[src/rtl/hazard_stall_controller_if.sv]
// Pipeline-side signal bundle for hazard_stall_controller.
// StallCnt/FlushCnt exist only when HAZARD_PERF_CNT_EN is defined.
interface hazard_stall_controller_if #(
    parameter int PERF_W = 32
);
    logic [4:0] rs_IF_ID;
    logic [4:0] rt_IF_ID;
    logic       UsesRt_IF_ID;
    logic       MdUse_IF_ID;
    logic [4:0] rt_ID_EX;
    logic       MemRead_ID_EX;
    logic       MdStart_ID_EX;
    logic       Redirect_EX;
    logic       PCWrite;
    logic       IF_ID_Write;
    logic       IF_ID_Flush;
    logic       ID_EX_Bubble;
    logic       MD_Busy;
`ifdef HAZARD_PERF_CNT_EN
    logic [PERF_W-1:0] StallCnt;
    logic [PERF_W-1:0] FlushCnt;

    modport master (
        output rs_IF_ID, rt_IF_ID, UsesRt_IF_ID, MdUse_IF_ID,
               rt_ID_EX, MemRead_ID_EX, MdStart_ID_EX, Redirect_EX,
        input  PCWrite, IF_ID_Write, IF_ID_Flush, ID_EX_Bubble, MD_Busy,
               StallCnt, FlushCnt
    );

    modport slave (
        input  rs_IF_ID, rt_IF_ID, UsesRt_IF_ID, MdUse_IF_ID,
               rt_ID_EX, MemRead_ID_EX, MdStart_ID_EX, Redirect_EX,
        output PCWrite, IF_ID_Write, IF_ID_Flush, ID_EX_Bubble, MD_Busy,
               StallCnt, FlushCnt
    );
`else
    modport master (
        output rs_IF_ID, rt_IF_ID, UsesRt_IF_ID, MdUse_IF_ID,
               rt_ID_EX, MemRead_ID_EX, MdStart_ID_EX, Redirect_EX,
        input  PCWrite, IF_ID_Write, IF_ID_Flush, ID_EX_Bubble, MD_Busy
    );

    modport slave (
        input  rs_IF_ID, rt_IF_ID, UsesRt_IF_ID, MdUse_IF_ID,
               rt_ID_EX, MemRead_ID_EX, MdStart_ID_EX, Redirect_EX,
        output PCWrite, IF_ID_Write, IF_ID_Flush, ID_EX_Bubble, MD_Busy
    );
`endif
endinterface

[src/rtl/hazard_stall_controller.sv]
// Load-use / mul-div stall and redirect-flush controller for the 5-stage MIPS pipeline.
// Optional stall/flush performance counters are compiled in with HAZARD_PERF_CNT_EN.
module hazard_stall_controller #(
    parameter int MD_LATENCY = 32,
    parameter int MD_CNT_W   = 6,
    parameter int PERF_W     = 32
) (
    input  logic                        Clk,
    input  logic                        Reset_n,
    hazard_stall_controller_if.slave    hz
);

    localparam logic [0:0] S_RUN     = 1'b0;
    localparam logic [0:0] S_MD_BUSY = 1'b1;

    logic [0:0]          state;
    logic [MD_CNT_W-1:0] md_cnt;
    logic                md_busy;
    logic                load_use;
    logic                md_hazard;
    logic                stall;
    logic                pc_write;
    logic                if_id_write;
    logic                if_id_flush;
    logic                id_ex_bubble;

    // A start seen while already busy is ignored; only S_RUN accepts it.
    always_ff @(posedge Clk or negedge Reset_n) begin
        if (!Reset_n) begin
            state  <= S_RUN;
            md_cnt <= '0;
        end else begin
            case (state)
                S_RUN: begin
                    if (hz.MdStart_ID_EX) begin
                        state  <= S_MD_BUSY;
                        md_cnt <= MD_CNT_W'(MD_LATENCY);
                    end
                end
                S_MD_BUSY: begin
                    if (md_cnt == MD_CNT_W'(1)) begin
                        state  <= S_RUN;
                        md_cnt <= '0;
                    end else begin
                        md_cnt <= md_cnt - MD_CNT_W'(1);
                    end
                end
                default: begin
                    state  <= S_RUN;
                    md_cnt <= '0;
                end
            endcase
        end
    end

    assign md_busy   = (state == S_MD_BUSY);
    assign load_use  = hz.MemRead_ID_EX && (hz.rt_ID_EX != 5'd0) &&
                       ((hz.rt_ID_EX == hz.rs_IF_ID) ||
                        (hz.UsesRt_IF_ID && (hz.rt_ID_EX == hz.rt_IF_ID)));
    assign md_hazard = hz.MdUse_IF_ID && (md_busy || hz.MdStart_ID_EX);
    assign stall     = load_use || md_hazard;

    // Redirect outranks any stall; reset overrides everything asynchronously.
    always_comb begin
        pc_write     = 1'b1;
        if_id_write  = 1'b1;
        if_id_flush  = 1'b0;
        id_ex_bubble = 1'b0;
        if (!Reset_n) begin
            pc_write     = 1'b0;
            if_id_write  = 1'b0;
            if_id_flush  = 1'b1;
            id_ex_bubble = 1'b1;
        end else if (hz.Redirect_EX) begin
            if_id_flush  = 1'b1;
            id_ex_bubble = 1'b1;
        end else if (stall) begin
            pc_write     = 1'b0;
            if_id_write  = 1'b0;
            id_ex_bubble = 1'b1;
        end
    end

    assign hz.PCWrite      = pc_write;
    assign hz.IF_ID_Write  = if_id_write;
    assign hz.IF_ID_Flush  = if_id_flush;
    assign hz.ID_EX_Bubble = id_ex_bubble;
    assign hz.MD_Busy      = md_busy;

`ifdef HAZARD_PERF_CNT_EN
    logic [PERF_W-1:0] stall_cnt;
    logic [PERF_W-1:0] flush_cnt;

    always_ff @(posedge Clk or negedge Reset_n) begin
        if (!Reset_n) begin
            stall_cnt <= '0;
            flush_cnt <= '0;
        end else begin
            if (hz.Redirect_EX) begin
                flush_cnt <= flush_cnt + PERF_W'(1);
            end else if (stall) begin
                stall_cnt <= stall_cnt + PERF_W'(1);
            end
        end
    end

    assign hz.StallCnt = stall_cnt;
    assign hz.FlushCnt = flush_cnt;
`endif

endmodule

[src/flat_wrapper.sv]
// flat-port wrapper written by rule: the top's interface ports become plain ports
module hazard_stall_controller_flat 
#(
    parameter int MD_LATENCY = 32,
    parameter int MD_CNT_W   = 6,
    parameter int PERF_W     = 32
)
  (Clk, Reset_n, hz_rs_IF_ID, hz_rt_IF_ID, hz_UsesRt_IF_ID, hz_MdUse_IF_ID, hz_rt_ID_EX, hz_MemRead_ID_EX, hz_MdStart_ID_EX, hz_Redirect_EX, hz_PCWrite, hz_IF_ID_Write, hz_IF_ID_Flush, hz_ID_EX_Bubble, hz_MD_Busy);
  hazard_stall_controller_if #(.PERF_W(PERF_W)) hz_i ();
  input  logic Clk;
  input  logic Reset_n;
  input wire logic [$bits(hz_i.rs_IF_ID)-1:0] hz_rs_IF_ID;
  input wire logic [$bits(hz_i.rt_IF_ID)-1:0] hz_rt_IF_ID;
  input wire logic [$bits(hz_i.UsesRt_IF_ID)-1:0] hz_UsesRt_IF_ID;
  input wire logic [$bits(hz_i.MdUse_IF_ID)-1:0] hz_MdUse_IF_ID;
  input wire logic [$bits(hz_i.rt_ID_EX)-1:0] hz_rt_ID_EX;
  input wire logic [$bits(hz_i.MemRead_ID_EX)-1:0] hz_MemRead_ID_EX;
  input wire logic [$bits(hz_i.MdStart_ID_EX)-1:0] hz_MdStart_ID_EX;
  input wire logic [$bits(hz_i.Redirect_EX)-1:0] hz_Redirect_EX;
  output wire logic [$bits(hz_i.PCWrite)-1:0] hz_PCWrite;
  output wire logic [$bits(hz_i.IF_ID_Write)-1:0] hz_IF_ID_Write;
  output wire logic [$bits(hz_i.IF_ID_Flush)-1:0] hz_IF_ID_Flush;
  output wire logic [$bits(hz_i.ID_EX_Bubble)-1:0] hz_ID_EX_Bubble;
  output wire logic [$bits(hz_i.MD_Busy)-1:0] hz_MD_Busy;
  assign hz_i.rs_IF_ID = hz_rs_IF_ID;
  assign hz_i.rt_IF_ID = hz_rt_IF_ID;
  assign hz_i.UsesRt_IF_ID = hz_UsesRt_IF_ID;
  assign hz_i.MdUse_IF_ID = hz_MdUse_IF_ID;
  assign hz_i.rt_ID_EX = hz_rt_ID_EX;
  assign hz_i.MemRead_ID_EX = hz_MemRead_ID_EX;
  assign hz_i.MdStart_ID_EX = hz_MdStart_ID_EX;
  assign hz_i.Redirect_EX = hz_Redirect_EX;
  assign hz_PCWrite = hz_i.PCWrite;
  assign hz_IF_ID_Write = hz_i.IF_ID_Write;
  assign hz_IF_ID_Flush = hz_i.IF_ID_Flush;
  assign hz_ID_EX_Bubble = hz_i.ID_EX_Bubble;
  assign hz_MD_Busy = hz_i.MD_Busy;
  hazard_stall_controller #(.MD_LATENCY(MD_LATENCY), .MD_CNT_W(MD_CNT_W), .PERF_W(PERF_W)) u_core (.Clk(Clk), .Reset_n(Reset_n), .hz(hz_i));
endmodule
[config.mk]
export PLATFORM = asap7
export DESIGN_NAME = hazard_stall_controller_flat
export DESIGN_NICKNAME = d
export VERILOG_FILES = /design/src/rtl/hazard_stall_controller_if.sv /design/src/rtl/hazard_stall_controller.sv /design/src/flat_wrapper.sv
export SDC_FILE = /design/constraint.sdc
export NUM_CORES = 1
export LEC_CHECK = 0
export BUFFER_PORTS_ARGS = -buffer_cell BUFx2_ASAP7_75t_R
export CORE_MARGIN = 1.2
export CORE_UTILIZATION = 40
export CORNER = WC
export CTS_BUF_LIST = BUFx4_ASAP7_75t_R BUFx8_ASAP7_75t_R BUFx16f_ASAP7_75t_R
export DETAILED_ROUTE_END_ITERATION = 8
export HOLD_SLACK_MARGIN = 5.0
export PLACE_DENSITY = 0.65
export SKIP_CTS_REPAIR_TIMING = 1
export SYNTH_ARGS = -nofsm -noshare
export SYNTH_HDL_FRONTEND = slang
export SYNTH_SLANG_ARGS = --single-unit
[constraint.sdc]
# times in ps, capacitances in fF
create_clock -name Clk -period 590 [get_ports Clk]
set_input_delay 29.5 -clock Clk [delete_from_list [all_inputs] [get_ports Clk]]
set_output_delay 29.5 -clock Clk [all_outputs]
set_load 1 [all_outputs]
==> metrics.txt, run 1 <==
status completed; Worst-path clk slew about 18 ps; crit path max fanout 9; Worst setup EP type primary output; FF-to-FF End u_core.md_cnt[5]; WL/cell around 1.3 µm; CP top delay family flip-flops; commonest cells after routing, fill and taps aside BUFx2, INVx1, XNOR2x1, DFFASRHQNx1, TIEHIx1; Die X between 6 and 7 µm; Sw Pwr 23.4 µW; Static Leak around 110 nW; largest net degree at the start of global routing 10; Seq cells post-synth 7; Hold Vio Cnt, Final 0; total wire length 165 µm; fill count about 120; crit path DAT about 400 ps; Setup TNS 0 ps; Least-Margin Pin Slew roughly 130 ps; Mapped Cells 61; register area around 2.7 µm²; CP Launch Type flop; Starting Density 0.432; setup slack, reg-to-reg 271 ps; fin. max-slew vios 0; worst path bufs/invs 1; Worst slew margin 0.593; global-route usage over all layers 0.0452; clock buffer depth 2; Fmax approximately 2400 MHz; Inserted Clock Buffers 3; post-synth cell types 26; synthesis-to-finish area growth 40.4%; Primary FF master, synth DFFASRHQNx1; DR DRC count 0; endpoints failing setup 0; switch share 0.343; final net count between 100 and 150; worst hold start hz_MdStart_ID_EX; Final Util 0.606; GRT Residual Overflow 0; Combinational Power Share 0.424; Ant. Diodes 0; RSZ-0062 raised after global routing false; CTS tree built; Final period util 0.713; CTS root buf BUFx4; minimum clock period around 420 ps; share of cells above drive strength 1 0.479; router iterations before antenna repair 2; DPL Wire Length 146 µm; Die Span Y between 6 and 7 µm; Power Internal around 45 µW; mapped cell area about 8.5 µm²; PD cells around 5800 nW/µm²; Port Buffer Count 26; worst clock skew 2.01 ps; Crit Reg-Reg Startpoint u_core.hz.MD_Busy; sequential-to-total area share from yosys stat 0.314; first-pass GRT wire length about 280 µm; Peak VDD IR roughly 2800 µV; Num Clock Sinks 7; reg2reg path depth 4; synthesized area per cell between 0.1 and 0.15 µm²; CP Class reg -> out; Initial DRC Count 23; maxcap violations 0; IO Pins 27; synth warn 1; hold path endpoint u_core.md_cnt[4]; sequential power share 0.381; Clk Latency, worst-skew pair roughly 65 ps; vias in the first global route ~700; FFs w/ async S/R, synth 1.00; CP max-delay cell DFFASRHQNx1; die footprint just under 50 µm²; vias per inst 5.27; core area 19.6 µm²; worst-path cell chain NAND2x1 -> AND3x1 -> AOI211x1 -> BUFx2; htree depth 1; Final Wtd Congestion between 0.4 and 0.5; Clk pwr share 0.195; hold crit path type in -> reg; commonest non-fill, non-tap cell in the layout BUFx2; hold path depth 3; Crit path required time between 500 and 600 ps; detailed-route via count 675; multi-input logic area slightly above 5 µm²; # rows 16; post-route ant nets 0; Worst path max stage delay 139 ps
state kept, by name, indices dropped and copies added (netlist names):
signal,cells
u_core.hz.MD_Busy,1
u_core.md_cnt,6
synthesized netlist by cell type, types with 2 or more instances:
library cell / n / area [µm²]
AOI21x1: 3 / 0.350
OA21x2: 3 / 0.306
XNOR2x1: 7 / 1.22
AO21x1: 2 / 0.175
OAI21x1: 2 / 0.233
XNOR2x2: 3 / 0.481
AND2x2: 4 / 0.350
NAND2x1: 3 / 0.262
BUFx2: 2 / 0.146
AND3x1: 3 / 0.262
AO32x1: 2 / 0.233
DFFASRHQNx1: 7 / 2.65
INVx1: 7 / 0.306
per-stage QoR:
| step | total power, mW | cells | instance area (µm²) | setup WS (ps) | hold WS [ps] |
|---|---|---|---|---|---|
| finish | 0.0683 | 128 | 11.9 | 169 | 12.1 |
| global route | 0.0714 | 128 | 11.9 | 155 | 13.2 |
| CTS | 0.0683 | 126 | 11.7 | 170 | -36.6 |
| detailed placement | 0.0550 | 122 | 11.3 | 242 | 34.3 |
| global placement | 0.0547 | 122 | 11.3 | 249 | 34.8 |
| floorplan | 0.0503 | 67 | 8.72 | 287 | 1.25 |
layout make-up:
| type | count | area share |
|---|---|---|
| Multi-Input combinational cell | 42 | 0.434 |
| Tie cell | 7 | 0.0258 |
| Inverter | 8 | 0.0319 |
| Timing Repair Buffer | 28 | 0.172 |
| Tap cell | 32 | 0.0786 |
| Sequential cell | 7 | 0.224 |
| Clock buffer | 4 | 0.0344 |
worst reg2reg max path, stage by stage (launching register included):
cell and delay, ps:
DFFASRHQNx1 139, INVx3 34, AND2x2 43, AO221x1 40, OA21x2 34
kinds of logic (layout without fill, tap and decap cells):
kind of cell / after synthesis / count (layout) / share of synthesized area
other cells: 1 / 7 / 0.00517
flops: 7 / 7 / 0.314
compound gates: 17 / 17 / 0.236
buf+inv: 11 / 40 / 0.0724
simple gates: 15 / 15 / 0.171
xor+xnor: 10 / 10 / 0.202
worst max path at each step:
stage,endpoint,slack (ps),start,cells past startpoint
global route,hz_IF_ID_Write,155,u_core.hz.MD_Busy,4
detailed placement,hz_IF_ID_Write,242,u_core.hz.MD_Busy,4
floorplan,hz_PCWrite,287,u_core.hz.MD_Busy,5
finish,hz_IF_ID_Write,169,u_core.hz.MD_Busy,4
CTS,hz_IF_ID_Write,170,u_core.hz.MD_Busy,4
global placement,hz_PCWrite,249,u_core.hz.MD_Busy,4
power by group through the flow:
stage	clock [mW]	sequential, mW	combinational [mW]
6_report	0.0133	0.0260	0.0289
2_1_floorplan	0	0.0244	0.0259
3_3_place_gp	0	0.0261	0.0286
5_1_grt	0.0140	0.0266	0.0307
3_5_place_dp	0	0.0263	0.0287
4_1_cts	0.0134	0.0261	0.0288
per-layer routing:
layer,vias up,GRT usage,routed length (µm)
M7,-,0,0
M6,0,0,0
M5,0,0.0483,25
M4,21,0.0219,16
M3,54,0.0740,69
M2,341,0.0831,54
M1,259,-,-
(Power assumes the default switching activity.)
==> inputs of run 2 (changes only) <==
--- a/config.mk
+++ b/config.mk
@@ -12,7 +12,7 @@
 export CTS_BUF_LIST = BUFx4_ASAP7_75t_R BUFx8_ASAP7_75t_R BUFx16f_ASAP7_75t_R
 export DETAILED_ROUTE_END_ITERATION = 8
 export HOLD_SLACK_MARGIN = 5.0
-export PLACE_DENSITY = 0.65
+export PLACE_DENSITY = 0.68
 export SKIP_CTS_REPAIR_TIMING = 1
 export SYNTH_ARGS = -nofsm -noshare
 export SYNTH_HDL_FRONTEND = slang
==> constraint.sdc (replaced) <==
# times in ps, capacitances in fF
create_clock -name Clk -period 340 [get_ports Clk]
set_input_delay 17 -clock Clk [delete_from_list [all_inputs] [get_ports Clk]]
set_output_delay 17 -clock Clk [all_outputs]
set_load 1 [all_outputs]
==> metrics.txt, run 2 (synthesis gave the netlist of run 1 again) <==
status completed; Crit Reg-Reg Startpoint u_core.hz.MD_Busy; Setup WS post-layout 15.8 ps (-153 ps); commonest cells after routing, fill and taps aside BUFx2, INVx1, XNOR2x1, DFFASRHQNx1, TIEHIx1; crit path max fanout 4 (-5); Initial DRC Count 23 (unchanged); die footprint 49.0 µm² (unchanged); hold crit path type in -> async; Inserted Clock Buffers 3 (unchanged); Peak VDD IR 4170 µV (+50%); total wire length 170 µm (+3.0%); Die Span Y 7.00 µm (unchanged); maxcap violations 0 (unchanged); commonest non-fill, non-tap cell in the layout BUFx2; Ant. Diodes 0 (unchanged); setup slack, reg-to-reg 17 ps (-255 ps); Hold Vio Cnt, Final 0 (unchanged); Fmax ~3100 MHz; Crit path required time 323 ps (-237 ps); clock buffer depth 2 (unchanged); CTS tree built; CP Launch Type flop; Final Wtd Congestion 0.489 (+4.8%); core area 19.6 µm² (unchanged); CP Class reg -> out; pre-CTS WS 31.4 ps (-211 ps); Tot Pwr 122 µW (+79%); max FFs per register 6 (unchanged); # rows 16 (unchanged); GRT Residual Overflow 0 (unchanged); RSZ-0062 raised after global routing false; CP max-delay cell DFFASRHQNx1; fin area 12.4 µm² (+4.2%); IO Pins 27 (unchanged); global-route usage over all layers 0.0434 (-0.00176); Worst setup EP type primary output; Least-Margin Pin Slew 93.6 ps (-36.6 ps); Worst slew margin 0.708 (+0.114); CTS root buf BUFx4; vias per inst 4.99 (-5.3%); minimum clock period 324 ps; synthesis-to-finish area growth 46.2%; share of cells above drive strength 1 0.520 (+0.0404); DPL Wire Length 144 µm (-1.0%); Area after DPL 11.5 µm² (+1.9%); DR DRC count 0 (unchanged); Worst-path clk slew 19 ps (about the same); detailed-route via count 669 (-0.89%); Static Leak 119 nW (+9.5%); endpoints failing setup 0 (unchanged); crit path DAT 307 ps (-84 ps); vias in the first global route 684 (-1.0%); router iterations before antenna repair 2 (unchanged); largest net degree at the start of global routing 10 (unchanged); reg2reg path depth 5 (+1); post-route ant nets 0 (unchanged); worst hold margin 2.45 ps (-9.62 ps); first-pass GRT wire length 269 µm (-3.2%); PD cells 9900 nW/µm² (+72%); htree depth 1 (unchanged); Setup crit end hz_IF_ID_Write; final net count 125 (+5.0%); WL/cell 1.27 µm (-1.6%); Starting Density 0.432 (unchanged); Clk Latency, worst-skew pair 65 ps (about the same); worst-path cell chain NAND2x2 -> AND3x1 -> AOI211x1 -> BUFx2; Worst path max stage delay 110 ps (-29 ps); Reg with most FFs u_core.md_cnt; critical path launch point u_core.hz.MD_Busy; fin. max-slew vios 0 (unchanged); register area 2.65 µm² (unchanged); Port Buffer Count 26 (unchanged); Die X 7.00 µm (unchanged); worst clock skew 2.19 ps (+0.175 ps); FF-to-FF End u_core.md_cnt[5]; Num Clock Sinks 7 (unchanged); fill count 124 (+6.9%); multi-input logic area 5.21 µm² (+1.1%); Final period util 0.954
[run 2: cell types whose count changed in the layout (fill, tap and decap cells not counted), sizes merged]
cell / previous run / this run
BUF: 32 / 38
[run 2: cell type report]
cell class | count | share of cell area
well taps | 32 | 0.0755
tie cells | 7 | 0.0248
inverters | 8 | 0.0307
flip-flops and latches | 7 | 0.215
repair buffers | 34 | 0.200
multi-input cells | 42 | 0.421
clock buffers | 4 | 0.0330
[run 2: layer usage]
metal | share of wire | routed length (µm) | GRT usage | up-vias
M1 | - | - | - | 272
M2 | 0.32 | 54 | 0.0757 | 329
M3 | 0.46 | 78 | 0.0752 | 44
M4 | 0.071 | 12 | 0.0219 | 24
M5 | 0.14 | 24 | 0.0449 | 0
M6 | 0 | 0 | 0 | 0
M7 | 0 | 0 | 0 | -
[run 2: worst min-delay path by stage]
| stage | from | to | slack (ps) | cells after the start |
|---|---|---|---|---|
| after floorplan | Reset_n | u_core.hz.MD_Busy | -11 | 0 |
| after global placement | Reset_n | u_core.md_cnt[3] | 22 | 1 |
| after detailed placement | Reset_n | u_core.md_cnt[3] | 22 | 1 |
| after CTS | Reset_n | u_core.md_cnt[3] | -49 | 1 |
| after global routing | Reset_n | u_core.md_cnt[3] | 6 | 3 |
| final | Reset_n | u_core.md_cnt[1] | 2 | 3 |
[run 2: critical path, delay by kind of cell, from the launching register on]
kind	cells	cell delay [ps]
flops	1	110
compound gates	1	19
buf+inv	1	38
simple gates	2	75
[run 2: power by group]
part           switching (mW)  leakage (nW)  internal [mW]
Combinational          0.0257          94.2         0.0310
Sequential            0.00951          17.8         0.0331
Clock                 0.00673          6.60         0.0164
[run 2: stage by stage]
| stage | utilization | cells | TNS, ps |
|---|---|---|---|
| after global placement | 0.589 | 125 | 0 |
| final | 0.631 | 134 | 0 |
| after global routing | 0.631 | 134 | 0 |
| after CTS | 0.609 | 129 | -109 |
| after floorplan | - | 67 | 0 |
| after detailed placement | 0.589 | 125 | 0 |
==> inputs of run 3 (changes only) <==
--- a/config.mk
+++ b/config.mk
@@ -9,7 +9,6 @@
 export CORE_MARGIN = 1.2
 export CORE_UTILIZATION = 40
 export CORNER = WC
-export CTS_BUF_LIST = BUFx4_ASAP7_75t_R BUFx8_ASAP7_75t_R BUFx16f_ASAP7_75t_R
 export DETAILED_ROUTE_END_ITERATION = 8
 export HOLD_SLACK_MARGIN = 5.0
 export PLACE_DENSITY = 0.68
==> metrics.txt, run 3 (synthesis gave the netlist of run 1 again) <==
Clk Latency, worst-skew pair 55 ps (-11 ps); Initial DRC Count 19 (-17%); worst clock skew 3.81 ps (+1.62 ps); Final period util 0.974 (+0.0208); CTS root buf BUFx2; Worst setup EP type flop; die footprint 49.0 µm² (unchanged); maxcap violations 0 (unchanged); synthesis-to-finish area growth 44.0%; share of cells above drive strength 1 0.515 (-0.00476); PD cells 9430 nW/µm² (-4.8%); IO Pins 27 (unchanged); core area 19.6 µm² (unchanged); Tot Pwr 115 µW (-6.2%); # rows 16 (unchanged); Area after DPL 11.5 µm² (unchanged); max FFs per register 6 (unchanged); CTS tree built; post-route ant nets 0 (unchanged); commonest non-fill, non-tap cell in the layout BUFx2; Die X 7.00 µm (unchanged); Worst slew margin 0.709 (+0.000964); Ant. Diodes 0 (unchanged); fin area 12.2 µm² (-1.5%); endpoints failing setup 0 (unchanged); Peak VDD IR 3850 µV (-7.6%); reg2reg path depth 5 (unchanged); Hold Vio Cnt, Final 0 (unchanged); vias in the first global route 680 (-0.58%); final net count 124 (-0.80%); Die Span Y 7.00 µm (unchanged); crit path DAT 358 ps (+50 ps); first-pass GRT wire length 268 µm (-0.37%); crit path max fanout 4 (unchanged); router iterations before antenna repair 2 (unchanged); total wire length 167 µm (-1.8%); minimum clock period 331 ps (+7.06 ps); Worst-path clk slew 23 ps (+4 ps); global-route usage over all layers 0.0433 (-0.000147); htree depth 1 (unchanged); Port Buffer Count 26 (unchanged); detailed-route via count 668 (-0.15%); Inserted Clock Buffers 3 (unchanged); Final Wtd Congestion 0.489 (unchanged); CP Class reg -> reg; fin. max-slew vios 0 (unchanged); largest net degree at the start of global routing 10 (unchanged); Crit path required time 366 ps (+43 ps); Fmax 3020 MHz (-2.1%); status completed; pre-CTS WS 31.4 ps (unchanged); vias per inst 5.02 (+0.60%); CP Launch Type flop; hold crit path type in -> reg; DPL Wire Length 144 µm (unchanged); worst hold margin 5.50 ps (+3.05 ps); Final Util 0.621 (-0.00967); Least-Margin Pin Slew 93.3 ps (-0.308 ps); Static Leak 115 nW (-3.2%); hold path depth 3; commonest cells after routing, fill and taps aside BUFx2, INVx1, XNOR2x1, DFFASRHQNx1, TIEHIx1; RSZ-0062 raised after global routing true; WL/cell 1.26 µm (-1.0%); DR DRC count 0 (unchanged); Setup WS post-layout 8.75 ps (-7.06 ps); Num Clock Sinks 7 (unchanged); clock buffer depth 2 (unchanged); GRT Residual Overflow 0 (unchanged); Reg with most FFs u_core.md_cnt; Starting Density 0.432 (unchanged)
run 3: cell count changes in the layout (fill, tap and decap cells not counted), sizes merged:
cell	before	now
BUF	38	37
run 3: worst paths after layout:
kind | start | to | slack (ps)
worst min-delay path | hz_MdStart_ID_EX | u_core.md_cnt[4] | 6
max in group asynchronous | Reset_n | u_core.md_cnt[0] | 306
worst max register to register | u_core.hz.MD_Busy | u_core.md_cnt[5] | 9
worst min register to register | u_core.md_cnt[3] | u_core.md_cnt[3] | 91
min in group asynchronous | Reset_n | u_core.md_cnt[1] | 12
worst max-delay path | u_core.hz.MD_Busy | u_core.md_cnt[5] | 9
run 3: cell type report:
class                      instances  area [µm²]
clock buffer                       4       0.292
fill                             123        7.42
inverter                           8       0.379
multi-input combinational         42        5.21
sequential                         7        2.65
tap                               32       0.933
tie                                7       0.306
timing repair buffer              33        2.41
run 3: power by group:
part | switching [mW] | internal [mW]
Combinational | 0.0252 | 0.0309
Clock | 0.00676 | 0.00919
Sequential | 0.00973 | 0.0330
Total | 0.0417 | 0.0731
run 3: layer usage:
metal,vias up,global-route usage,wire length [µm]
M7,-,0,0
M6,0,0,0
M5,0,0.0449,25
M4,24,0.0219,12
M3,40,0.0740,76
M2,334,0.0764,53
M1,270,-,-
run 3: per-stage QoR:
| step | TNS (ps) | std cells |
|---|---|---|
| after detailed placement | 0 | 125 |
| after global routing | -8.84 | 133 |
| final | 0 | 133 |
| after global placement | 0 | 125 |
| after CTS | -77.2 | 129 |
| after floorplan | 0 | 67 |
run 3: worst max-delay path, cell delays in order, from the launching register on:
cell	delay, ps
DFFASRHQNx1	120
BUFx2	54
INVx3	17
AND2x2	39
AO221x1	41
OA21x2	33
